===== config.mk =====
export PLATFORM = ihp-sg13g2
export DESIGN_NAME = vga_timing_gen
export DESIGN_NICKNAME = d
export VERILOG_FILES = /design/src/rtl/vga_timing_gen.sv
export SDC_FILE = /design/constraint.sdc
export NUM_CORES = 1
export LEC_CHECK = 0
export ABC_AREA = 1
export BUFFER_PORTS_ARGS = -buffer_cell sg13g2_buf_2
export CAP_MARGIN = 40
export CORE_AREA = 22 22 194 146
export DETAILED_ROUTE_END_ITERATION = 6
export DIE_AREA = 0 0 216 168
export PLACE_DENSITY = 0.51
export SYNTH_ARGS = -nofsm -noshare
export SYNTH_HDL_FRONTEND = slang
export SYNTH_SLANG_ARGS = --single-unit
export TNS_END_PERCENT = 5

===== constraint.sdc =====
create_clock -name clk_in -period 2.8 [get_ports clk_in]
set_clock_uncertainty 0.2 [all_clocks]
set_input_delay 0.28 -clock clk_in [delete_from_list [all_inputs] [get_ports clk_in]]
set_output_delay 0.28 -clock clk_in [all_outputs]
set_load 0.01 [all_outputs]

===== src/rtl/vga_timing_gen.sv =====
// vga_timing_gen: parametrised VGA raster engine.
// Builds a pixel clock from clk_in, runs the horizontal and vertical raster
// counters, requests pixels by coordinate (stage 1), and drives registered
// sync, data-enable and RGB one pixel later (stage 2).
// Optional macro VGA_TEST_PATTERN_EN adds a pattern_on input that replaces
// rgb_in with 8 vertical colour bars.
module vga_timing_gen #(
  parameter int H_ACTIVE = 640,
  parameter int H_FP     = 16,
  parameter int H_SYNC   = 96,
  parameter int H_BP     = 48,
  parameter int V_ACTIVE = 480,
  parameter int V_FP     = 10,
  parameter int V_SYNC   = 2,
  parameter int V_BP     = 33,
  parameter int HS_POL   = 0,
  parameter int VS_POL   = 0,
  parameter int CLK_DIV  = 2,
  parameter int COLOR_W  = 8
) (
  input  logic                     clk_in,
  input  logic                     rst,
  input  logic                     enable,
`ifdef VGA_TEST_PATTERN_EN
  input  logic                     pattern_on,
`endif
  input  logic [3*COLOR_W-1:0]     rgb_in,
  output logic                     pix_req,
  output logic [$clog2(H_ACTIVE+H_FP+H_SYNC+H_BP)-1:0] pix_x,
  output logic [$clog2(V_ACTIVE+V_FP+V_SYNC+V_BP)-1:0] pix_y,
  output logic                     clk_out,
  output logic [COLOR_W-1:0]       r,
  output logic [COLOR_W-1:0]       g,
  output logic [COLOR_W-1:0]       b,
  output logic                     h_sync,
  output logic                     v_sync,
  output logic                     de,
  output logic                     frame_start
);

  localparam int H_TOTAL = H_ACTIVE + H_FP + H_SYNC + H_BP;
  localparam int V_TOTAL = V_ACTIVE + V_FP + V_SYNC + V_BP;
  localparam int XW      = $clog2(H_TOTAL);
  localparam int YW      = $clog2(V_TOTAL);
  localparam int DW      = $clog2(CLK_DIV);

  localparam logic [DW-1:0] DIV_LAST = DW'(CLK_DIV - 1);
  localparam logic [DW-1:0] DIV_HALF = DW'(CLK_DIV / 2);

  localparam logic [XW-1:0] H_LAST  = XW'(H_TOTAL - 1);
  localparam logic [XW-1:0] H_ACT_C = XW'(H_ACTIVE);
  localparam logic [XW-1:0] HS_BEG  = XW'(H_ACTIVE + H_FP);
  localparam logic [XW-1:0] HS_END  = XW'(H_ACTIVE + H_FP + H_SYNC - 1);

  localparam logic [YW-1:0] V_LAST  = YW'(V_TOTAL - 1);
  localparam logic [YW-1:0] V_ACT_C = YW'(V_ACTIVE);
  localparam logic [YW-1:0] VS_BEG  = YW'(V_ACTIVE + V_FP);
  localparam logic [YW-1:0] VS_END  = YW'(V_ACTIVE + V_FP + V_SYNC - 1);

  localparam logic HS_LVL = (HS_POL != 0);
  localparam logic VS_LVL = (VS_POL != 0);

  // Parameter sanity checks at elaboration time
  if (CLK_DIV < 2 || (CLK_DIV % 2) != 0) begin : g_bad_div
    $error("vga_timing_gen: CLK_DIV must be even and >= 2");
  end
  if (H_ACTIVE == 0 || H_FP == 0 || H_SYNC == 0 || H_BP == 0 ||
      V_ACTIVE == 0 || V_FP == 0 || V_SYNC == 0 || V_BP == 0) begin : g_bad_timing
    $error("vga_timing_gen: timing parameters must be non-zero");
  end

  logic [DW-1:0] div_cnt;
  logic [DW-1:0] div_nxt;
  logic          tick;
  logic [XW-1:0] h_cnt;
  logic [YW-1:0] v_cnt;
  logic          h_wrap;
  logic          v_wrap;
  logic          hs_active;
  logic          vs_active;
  logic [3*COLOR_W-1:0] px_rgb;

  // Divider phase, pixel tick and sync windows decoded from stage-1 position
  always_comb begin
    tick      = enable && (div_cnt == DIV_LAST);
    div_nxt   = tick ? '0 : div_cnt + DW'(1);
    h_wrap    = (h_cnt == H_LAST);
    v_wrap    = (v_cnt == V_LAST);
    hs_active = (pix_x >= HS_BEG) && (pix_x <= HS_END);
    vs_active = (pix_y >= VS_BEG) && (pix_y <= VS_END);
  end

`ifdef VGA_TEST_PATTERN_EN
  localparam int BAR_W = H_ACTIVE / 8;
  if (BAR_W == 0) begin : g_bad_bar
    $error("vga_timing_gen: H_ACTIVE must be >= 8 for the test pattern");
  end
  localparam logic [XW-1:0] BAR_W_C = XW'(BAR_W);
  logic [XW-1:0] bar_k;

  // Colour source: upstream pixel or bar colour derived from requested column
  always_comb begin
    bar_k  = pix_x / BAR_W_C;
    px_rgb = rgb_in;
    if (pattern_on) begin
      px_rgb = {{COLOR_W{bar_k[2]}}, {COLOR_W{bar_k[1]}}, {COLOR_W{bar_k[0]}}};
    end
  end
`else
  // Colour source: upstream pixel passed straight through
  always_comb begin
    px_rgb = rgb_in;
  end
`endif

  // Pixel-clock divider; clk_out tracks the phase that div_cnt is about to take
  always_ff @(posedge clk_in or posedge rst) begin
    if (rst) begin
      div_cnt <= '0;
      clk_out <= 1'b0;
    end else if (enable) begin
      div_cnt <= div_nxt;
      clk_out <= (div_nxt >= DIV_HALF);
    end
  end

  // Raster counters and both output stages, all advancing on the pixel tick
  always_ff @(posedge clk_in or posedge rst) begin
    if (rst) begin
      h_cnt       <= '0;
      v_cnt       <= '0;
      pix_req     <= 1'b0;
      pix_x       <= '0;
      pix_y       <= '0;
      de          <= 1'b0;
      r           <= '0;
      g           <= '0;
      b           <= '0;
      h_sync      <= ~HS_LVL;
      v_sync      <= ~VS_LVL;
      frame_start <= 1'b0;
    end else begin
      frame_start <= tick && (h_cnt == '0) && (v_cnt == '0);
      if (tick) begin
        h_cnt <= h_wrap ? '0 : h_cnt + XW'(1);
        if (h_wrap) begin
          v_cnt <= v_wrap ? '0 : v_cnt + YW'(1);
        end
        pix_x   <= h_cnt;
        pix_y   <= v_cnt;
        pix_req <= (h_cnt < H_ACT_C) && (v_cnt < V_ACT_C);
        de      <= pix_req;
        {r, g, b} <= pix_req ? px_rgb : '0;
        h_sync  <= hs_active ? HS_LVL : ~HS_LVL;
        v_sync  <= vs_active ? VS_LVL : ~VS_LVL;
      end
    end
  end

endmodule

After elaboration in Yosys (flattened, before gate mapping) --
Cells that the tools add are included.
Operators by class: reduce and logical (&&, ||, !) cells 9, equal/unequal tests 2, $lt $le $gt $ge 7, add/sub/neg operators 3, mux-type cells 6
Operators by type and width (count):
- $mux W24 | 1
- $add A10 B1 Y10 const B | 2
- $eq A10 B10 Y1 const B | 2
- $logic_not A10 Y1 | 2
- $mux W10 | 2
- $ge A10 B10 Y1 const B | 1
- $ge A10 B9 Y1 const B | 1
- $le A10 B10 Y1 const B | 1
- $le A10 B9 Y1 const B | 1
- $lt A10 B10 Y1 const B | 1
- $lt A10 B9 Y1 const B | 1
- $logic_and A1 B1 Y1 | 6
- $mux W1 | 3
- $reduce_and A2 Y1 | 1
- $add A1 B1 Y1 const B | 1
- $ge A1 B1 Y1 const B | 1
Word-level totals: output and inout port bits 50, input port bits 27, logic and storage cells 41, register bits 71

Logic depth before layout (Yosys ltp) --
Gate-level depths: netlist (run 1).
word-level depth 3, gate-level depth with buffers 8, gate-level depth less buffers 8

Least setup slack after synthesis (run 1) --
Ideal clock, no wire load.
kind input -> register, start input port enable, end register v_cnt[1], arrival 0.851 ns, path buffers 1, setup time 0.127 ns, stages 7, required time 2.473 ns, path slack 1.621 ns, path through nand2_2 -> buf_4 -> nor2_2 -> nand2_2 -> nor3_2 -> nand2_2 -> o21ai_1
Between the ends: word-level cells in the longest chain between the ends 2
Ends and longest elaborated chain:
- start: declaration | line 23 | input logic enable,
- $logic_and A1 B1 Y1 | line 85 | tick = enable && (div_cnt == DIV_LAST);
- $reduce_and A2 Y1 (no line)
- end signal: assignment | line 147 | v_cnt <= v_wrap ? '0 : v_cnt + YW'(1);
- end: declaration | line 76 | logic [YW-1:0] v_cnt;
No other way between the ends. A chain may end at the register's enable or synchronous reset.

Worst setup path in the final report (run 1) --
start input port enable, end register r[7]
Between the ends: word-level cells in the longest chain between the ends 1
Ends and longest elaborated chain:
- $logic_and A1 B1 Y1 | line 85
- end signal: assignment | line 153 | {r, g, b} <= pix_req ? px_rgb : '0;
- end: declaration | line 32 | output logic [COLOR_W-1:0] r,
No other way between the ends.

==> flow_metrics.py, run 1 <==
metrics = {
    "setup_path": {
        "rr_worst_depth": 7,
        "r2r_start": "h_cnt[0]",
        "critical_path.startpoint_type": "primary input",
        "cp_max_fo": 8,
        "worstPathRequired_ns": 2.77,
        "reg2reg_slack_ns": 1.33,
        "rr_endpoint": "v_cnt[6]",
        "crit_arrival_ns": 1.65,
        "timing_worst_setup_path_type": "in -> reg",
        "worstSetupEndpointType": "flop",
    },
    "route": {
        "drt_iter0_markers": 85,
        "drtPass1Iterations": 4,
        "ant_nets": 0,
        "top_layer_used": "Metal5",
        "vias": 2699,
        "dr_wl_metal4_microns": 32,
        "drc": 0,
        "routed_wl_microns": 12500,
        "wl_metal3_microns": 6630,
        "wl_per_cell_microns": 25.5,
        "wl_metal2_microns": 5880,
        "vias_per_cell": 5.50,
    },
    "status": {
        "status": "finished, violations left",
        "violations": "fanout limit",
    },
    "logic_synthesis": {
        "syn_nets": 376,
        "synth_comb_area_leader": "simple AND/OR/NAND/NOR gates",
        "synthesis.area_sq_mm": 0.00569,
        "synth_xor_area_share_pct": 2.81,
        "muxShareOfSynthArea_pct": 0,
        "yosysSeqAreaShare_pct": 60.3,
        "syn_inst": 349,
        "synth_compound_area_share_pct": 9.25,
        "syn_avg_cell_area_sq_um": 16.3,
        "synth_cell_types": 22,
        "ys_ff_latch": 70,
        "synthSimpleGateAreaFrac_pct": 20.4,
        "yosys_warnings": 1,
    },
    "sta": {
        "relSlewSlack_pct": 89.7,
        "rsz0062_at_grt": "false",
        "finalHoldViolations": 0,
        "period_minus_slack_ns": 1.68,
        "tightest_slew_ns": 0.259,
        "fin_hold_ws_ns": 0.0857,
        "setup_viol": 0,
        "setup_tns_ns": 0,
        "fin_crit_sh_pct": 59.9,
        "report.final.slew_viol_count": 0,
        "fmax_mhz": 596,
        "drv_fanout": 1,
    },
    "hold_path": {
        "hold_path_end": "g[0]",
        "hold_path_class": "reg -> reg",
        "worstHoldPathCells": 2,
        "hold_start": "g[0]",
    },
    "floorplan": {
        "core_area_sq_mm": 0.0208,
        "num_rows": 32,
        "taps": 0,
        "io_pins": 77,
        "die_w_microns": 216,
        "die_y_microns": 168,
        "start_util_pct": 27.4,
        "die-area_sq_mm": 0.0363,
    },
    "global_routing": {
        "antenna_found_initial": 0,
        "overflow": 0,
        "grt_first_pass_wirelength_microns": 19300,
        "grt_pass1_vias": 2958,
        "grt_usage_pct": 4.74,
        "grt_max_degree": 17,
    },
    "clock_tree": {
        "clkTransAtPathRegs_ns": 0.03,
        "clock-sinks": 70,
        "cts_tree": "built",
        "root_buffer": "buf_8",
        "cts-buffers-inserted": 17,
        "insertion_delay_ns": 0.30,
        "htree_levels": 4,
        "clk_path_buf_depth": 2,
    },
    "power": {
        "cellLeakagePower_nw": 867,
        "power_w": 0.00321,
        "p_per_area_mw_per_mm2": 419,
        "ir_drop_v": 0.00878,
    },
    "layout": {
        "finalNetCount": 510,
        "final_area_sq_mm": 0.00766,
        "area_delta_synth_final_pct": 34.7,
        "antenna_cells": 0,
        "fin_cells": 491,
        "fill_cells": 1347,
        "drive_gt1_share_pct": 21.4,
    },
    "place": {
        "dp_hpwl_microns": 9560,
        "port_buffers": 76,
        "placedCellCount": 439,
        "place_area_sq_mm": 0.00645,
        "gp_congestion": 0.555,
    },
    "job": {
        "cap_viol_max_count": 0,
    },
}
area by class of cell:
cell class / instances / area, sq um / area share, %
clock buffers: 17 / 749 / 9.78
multi-input cells: 213 / 1850 / 24.1
repair buffers: 126 / 1280 / 16.7
flip-flops and latches: 70 / 3430 / 44.8
inverters: 55 / 303 / 3.95
clock inverters: 10 / 54.4 / 0.710
worst max-delay path: stages:
cell and delay (ns):
dlygate4sd3_1 0.36, buf_2 0.08, nand2_2 0.06, buf_1 0.17, buf_1 0.19, buf_1 0.19, buf_1 0.19, nand2_1 0.08
o21ai_1 0.05
timing repair:
item,in CTS,in global routing
resized for setup,0,0
hold buffers,25,0
setup buffers,0,0
endpoints found under the hold margin,25,0
cells in the final DEF, fill, tap and decap left out, types with 4 or more instances in the layout:
cell type,instances
nand2_1,89
dlygate4sd3_1,25
xnor2_1,10
inv_1,63
a21oi_1,4
buf_16,16
nor2_1,15
nand3_1,14
nand2_2,5
nor3_1,8
buf_2,77
buf_1,24
o21ai_1,54
dfrbpq_1,70
metrics by stage:
stage                     setup WS [ns]  util [%]
after floorplan                   0.891         -
after global placement             1.21      31.0
after detailed placement           1.20      31.0
after CTS                          1.12      36.9
after global routing               1.03      36.9
final                              1.12      36.9
synthesized netlist by cell type:
cell	instances	area (sq um)
buf_8	1	23.6
inv_1	53	288
xnor2_1	10	145
buf_4	1	14.5
nor2_1	15	109
nand4_1	3	32.7
buf_1	6	43.5
xor2_1	1	14.5
nor2b_1	3	27.2
nand3_1	14	127
nor4_1	2	21.8
nand2_2	5	54.4
buf_2	3	27.2
o21ai_1	54	490
dfrbpq_1	70	3430
a21oi_1	4	36.3
nand2_1	89	646
nor3_2	3	49.0
nor3_1	8	72.6
nand2b_1	1	9.07
inv_2	2	14.5
nor2_2	1	10.9
state kept, by name, indices dropped and copies added (netlist names), 8 cells and up:
register	cells
pix_y	10
pix_x	10
b	8
r	8
g	8
h_cnt	10
v_cnt	10
worst max-delay path by stage:
stage | startpoint | slack, ns | cells past startpoint | endpoint
2_1_floorplan | rst | 0.89 | 1 | b[0]
3_3_place_gp | rst | 1.21 | 5 | v_cnt[1]
3_5_place_dp | rst | 1.20 | 5 | v_cnt[2]
4_1_cts | enable | 1.12 | 9 | r[3]
5_1_grt | enable | 1.03 | 9 | r[1]
6_report | enable | 1.12 | 9 | r[7]
report_power, final:
group / internal [W] / switching (W)
clock network: 0.000865 / 0.000358
logic: 0.000154 / 0.000224
registers: 0.00154 / 0.0000688
kinds of logic (layout without fill, tap and decap cells):
| logic type | count (synthesis) | count (layout) |
|---|---|---|
| simple gates | 144 | 144 |
| flops | 70 | 70 |
| buf+inv | 66 | 208 |
| compound gates | 58 | 58 |
| xor+xnor | 11 | 11 |
layer usage:
layer	GRT usage, %	vias to the layer above
Metal5	0	-
Metal4	0	2
Metal1	-	1433
Metal2	9.83	1248
Metal3	9.15	16
Power figures use the tool's default switching activity.
==> run 2, diff against run 1 <==
Clock period 2.8 ns to 1.6 ns, I/O delays scaled along.
==> run 2 against run 1 <==
Against the previous run: the flow still finishes with violations (fanout limit); non-clock buffer count increased by 4; sequential power increased by 76%; final cell count increased by 0.81%; largest cell class unchanged; clock power increased by 74%; first-iteration DRC count increased by 44%; critical path depth decreased by 1; count of clock-buffer cells in the layout unchanged; global-route usage about the same; sequential share of layout area decreased by 0.24 points.
==> flow_metrics.py, run 2 (synthesis results as in run 1) <==
metrics = {
    "setup_path": {
        "critPathLaunch": "enable",
        "cp_max_fo": 8,
        "crit_family": "buffers and inverters",
        "slowest_stage": "dlygate4sd3_1",
        "timing_worst_setup_path_type": "in -> reg",
        "worstSetupEndpointType": "flop",
        "crit_top_cell": "buf_1",
        "cpPeakStageDelay_ns": 0.36,
        "worstPathRequired_ns": 1.56,
        "crit_chain": "dlygate4sd3_1, buf_2, nand2_2, buf_1, buf_1, buf_1, nand2_1, o21ai_1",
        "r2r_start": "h_cnt[0]",
        "crit_arrival_ns": 1.42,
        "critical_path.startpoint_type": "primary input",
        "cp_num_buf_inv": 5,
    },
    "layout": {
        "layout_commonest_cell": "nand2_1",
        "finalNetCount": 514,
        "layout_common_cells": "nand2_1, buf_2, dfrbpq_1",
        "drive_gt1_share_pct": 21.6,
        "fill_cells": 1312,
        "utilization_pct": 37.1,
        "final_area_sq_mm": 0.00770,
        "antenna_cells": 0,
        "fin_cells": 495,
        "area_delta_synth_final_pct": 35.5,
    },
    "global_routing": {
        "grt_first_pass_wirelength_microns": 19000,
        "grt_usage_pct": 4.69,
        "overflow": 0,
        "antenna_found_initial": 0,
        "grt_pass1_vias": 2928,
        "grt_max_degree": 17,
    },
    "sta": {
        "relSlewSlack_pct": 89.9,
        "fmax_mhz": 686,
        "report.final.slew_viol_count": 0,
        "setup_viol": 0,
        "drv_fanout": 1,
        "setup_tns_ns": 0,
        "period_minus_slack_ns": 1.46,
        "rsz0062_at_grt": "false",
        "fin_crit_sh_pct": 91.1,
        "tightest_slew_ns": 0.253,
        "final.setup.worst_slack_ns": 0.142,
        "finalHoldViolations": 0,
    },
    "status": {
        "violations": "fanout limit",
        "status": "finished, violations left",
    },
    "place": {
        "post-place-ws_ns": 0.209,
        "placedCellCount": 442,
        "gp_congestion": 0.560,
        "dp_hpwl_microns": 9490,
        "place_area_sq_mm": 0.00648,
        "port_buffers": 76,
    },
    "power": {
        "cellLeakagePower_nw": 870,
        "power.share.switching_pct": 19.9,
        "power_frac_comb_pct": 11.6,
        "p_int_w": 0.00448,
        "p_switching_w": 0.00112,
        "p_clk_share_pct": 37.9,
        "p_per_area_mw_per_mm2": 727,
        "seq_power_share_pct": 50.5,
        "ir_drop_v": 0.0382,
    },
    "clock_tree": {
        "cts_tree": "built",
        "clock-sinks": 70,
        "htree_levels": 4,
        "insertion_delay_ns": 0.30,
        "root_buffer": "buf_8",
        "clkTransAtPathRegs_ns": 0.03,
        "clk_path_buf_depth": 2,
        "cts-buffers-inserted": 17,
    },
    "floorplan": {
        "taps": 0,
        "die_w_microns": 216,
        "num_rows": 32,
        "io_pins": 77,
        "die_y_microns": 168,
        "core_area_sq_mm": 0.0208,
        "start_util_pct": 27.4,
        "die-area_sq_mm": 0.0363,
    },
    "route": {
        "drc": 0,
        "wl_metal3_microns": 6340,
        "drtPass1Iterations": 4,
        "wl_metal2_microns": 5760,
        "wl_per_cell_microns": 24.6,
        "vias_per_cell": 5.33,
        "dr_wl_metal4_microns": 60,
        "drt_iter0_markers": 122,
        "ant_nets": 0,
        "vias": 2636,
        "routed_wl_microns": 12200,
    },
    "hold_path": {
        "hold_start": "pix_x[1]",
        "hold_path_class": "reg -> reg",
    },
    "job": {
        "cap_viol_max_count": 0,
    },
}
run 2: worst paths after layout:
check / endpoint / slack, ns / depth (start not counted)
max in group asynchronous: g[0] / 0.43 / 5
worst max register to register: v_cnt[4] / 0.24 / 7
worst max-delay path: r[2] / 0.14 / 8
worst min register to register: pix_x[1] / 0.09 / 2
worst min-delay path: pix_x[1] / 0.09 / 2
min in group asynchronous: pix_y[6] / 0.30 / 3
run 2: power groups by stage:
stage          Combinational [W]  Clock (W)  Sequential [W]
4_1_cts                 0.000667    0.00216         0.00283
5_1_grt                 0.000734    0.00223         0.00285
3_3_place_gp            0.000626          0         0.00285
6_report                0.000649    0.00212         0.00283
2_1_floorplan           0.000327          0         0.00285
3_5_place_dp            0.000624          0         0.00285
run 2: area by class of cell:
type                       count  area, sq um  area share, %
clock buffer                  17          749           9.73
inverter                      55          305           3.96
clock inverter                10         54.4          0.707
multi-input combinational    213         1850           24.0
timing repair buffer         130         1320           17.1
sequential                    70         3430           44.5
run 2: through the flow:
step / total power, W / hold WS (ns)
2_1_floorplan: 0.00317 / 0.0332
3_3_place_gp: 0.00347 / 0.0782
3_5_place_dp: 0.00348 / 0.0821
4_1_cts: 0.00566 / 0.0907
5_1_grt: 0.00582 / 0.109
6_report: 0.00560 / 0.0886
run 2: metal layers:
layer / global-route usage, % / up-vias / part of all wire (%)
Metal1: - / 1444 / -
Metal2: 9.94 / 1178 / 47
Metal3: 8.90 / 14 / 52
Metal4: 0 / 0 / 0.49
Metal5: 0 / - / 0
run 2: what timing repair did:
item	4_1_cts	5_1_grt
resized for setup	0	0
hold endpoints to repair	28	0
hold buffers	26	0
setup buffers	0	0
run 2: tightest hold or removal path: cells and delay by family (launching register included):
family,cells,cell delay (ns)
DFF,1,0.17
and+or+nand+nor,1,0.04
AOI/OAI and AO/OA,1,0.04
==> run 3, diff against run 2 <==
Settings changed: CORE_AREA 22 22 194 146 to 22 22 188 142, DIE_AREA 0 0 216 168 to 0 0 210 164, PLACE_DENSITY 0.51 to 0.53.
==> run 3 against run 2 <==
Against the previous run: the flow still finishes with violations (fanout limit); first-iteration DRC count down 29%; largest cell class unchanged; highest routed layer is now Metal5; register-to-register slack is essentially flat; setup slack improved by 0.010 ns; die area fell by 5.1%; worst hold slack got worse by 0.0031 ns; critical path depth is the same.
==> flow_metrics.py, run 3 (synthesis results as in run 1) <==
metrics = {
    "status": {
        "status": "finished, violations left",
        "violations": "fanout limit",
    },
    "sta": {
        "tightest_slew_ns": 0.236,
        "rsz0062_at_grt": "false",
        "finalHoldViolations": 0,
        "setup_tns_ns": 0,
        "setup_viol": 0,
        "fin_crit_sh_pct": 90.5,
        "report.final.slew_viol_count": 0,
        "relSlewSlack_pct": 90.6,
        "period_minus_slack_ns": 1.45,
        "fmax_mhz": 691,
        "drv_fanout": 1,
    },
    "clock_tree": {
        "clkTransAtPathRegs_ns": 0.03,
        "root_buffer": "buf_8",
        "post-cts-setup-buffers": 0,
        "clock-sinks": 70,
        "cts-buffers-inserted": 17,
        "insertion_delay_ns": 0.29,
        "clk_path_buf_depth": 2,
        "htree_levels": 4,
        "cts_tree": "built",
        "cts_resized": 0,
        "holdBufCountCts": 26,
    },
    "place": {
        "port_buffers": 76,
        "place_area_sq_mm": 0.00652,
        "dp_hpwl_microns": 9070,
        "gp_congestion": 0.513,
    },
    "setup_path": {
        "worstSetupEndpointType": "flop",
        "cp_max_fo": 8,
        "critical_path.startpoint_type": "primary input",
        "critPathLaunch": "enable",
        "worstPathRequired_ns": 1.55,
        "r2r_start": "h_cnt[0]",
        "timing_worst_setup_path_type": "in -> reg",
        "crit_arrival_ns": 1.40,
    },
    "global_routing": {
        "grt_first_pass_wirelength_microns": 18900,
        "antenna_found_initial": 0,
        "overflow": 0,
        "grt_pass1_vias": 2772,
        "grt_max_degree": 17,
        "grt_usage_pct": 4.87,
    },
    "power": {
        "ir_drop_v": 0.00703,
        "cellLeakagePower_nw": 777,
        "p_per_area_mw_per_mm2": 723,
    },
    "job": {
        "cap_viol_max_count": 0,
    },
    "route": {
        "wl_per_cell_microns": 24.2,
        "vias": 2620,
        "vias_per_cell": 5.25,
        "ant_nets": 0,
        "wl_metal3_microns": 5030,
        "drtPass1Iterations": 4,
        "drt_iter0_markers": 87,
        "drc": 0,
        "top_layer_used": "Metal5",
        "dr_wl_metal4_microns": 60,
        "wl_metal2_microns": 6950,
        "routed_wl_microns": 12100,
    },
    "layout": {
        "final_area_sq_mm": 0.00775,
        "area_delta_synth_final_pct": 36.3,
        "layout_common_cells": "nand2_1, buf_2, dfrbpq_1",
        "drive_gt1_share_pct": 21.8,
        "finalNetCount": 518,
        "fill_cells": 1221,
        "antenna_cells": 0,
        "layout_commonest_cell": "nand2_1",
    },
    "floorplan": {
        "num_rows": 31,
        "core_area_sq_mm": 0.0194,
        "start_util_pct": 29.3,
        "taps": 0,
        "io_pins": 77,
        "die-area_sq_mm": 0.0344,
        "die_w_microns": 210,
        "die_y_microns": 164,
    },
    "hold_path": {
        "hold_path_class": "reg -> reg",
        "hold_start": "g[1]",
    },
}
==> run 3: metal layers <==
| layer | global-route usage [%] | vias up |
|---|---|---|
| Metal2 | 12.4 | 1147 |
| Metal4 | 0 | 3 |
| Metal1 | - | 1455 |
| Metal5 | 0 | - |
| Metal3 | 7.72 | 15 |
==> run 3: layout make-up <==
| class | count | area, sq um | share of cell area [%] |
|---|---|---|---|
| Multi-Input combinational cell | 213 | 1850 | 23.8 |
| Sequential cell | 70 | 3430 | 44.2 |
| Clock buffer | 17 | 749 | 9.67 |
| Timing Repair Buffer | 134 | 1370 | 17.6 |
| Inverter | 55 | 305 | 3.93 |
| Clock inverter | 10 | 54.4 | 0.702 |
==> run 3: path summary, 6_finish.rpt <==
| path | slack (ns) | to | cells after the start |
|---|---|---|---|
| worst max register to register | 0.23 | v_cnt[2] | 7 |
| worst min register to register | 0.09 | g[1] | 2 |
| worst max-delay path | 0.15 | r[0] | 8 |
| min in group asynchronous | 0.31 | r[4] | 3 |
| worst min-delay path | 0.09 | g[1] | 2 |
| max in group asynchronous | 0.51 | pix_x[4] | 5 |
==> run 3: metrics by stage <==
stage               power [W]  std cells  setup WS, ns  hold WS [ns]  util (%)
finish                0.00561        499         0.152        0.0855      39.9
detailed placement    0.00348        446         0.206        0.0801      33.6
CTS                   0.00568        499         0.153        0.0889      39.9
floorplan             0.00317        349         0.425        0.0332         -
global placement      0.00347        446         0.254        0.0781      33.6
global route          0.00585        499        0.0501        0.0999      39.9
==> run 3: power breakdown <==
part / switching (W) / internal, W / total [W]
Combinational: 0.000374 / 0.000280 / 0.000654
Clock: 0.000623 / 0.00151 / 0.00214
Sequential: 0.000118 / 0.00270 / 0.00282
Total: 0.00111 / 0.00449 / 0.00561
==> run 3: critical path: stages <==
cell,delay (ns)
dlygate4sd3_1,0.36
buf_2,0.09
nand2_2,0.09
buf_1,0.16
buf_1,0.19
buf_1,0.21
nand2_1,0.08
o21ai_1,0.06
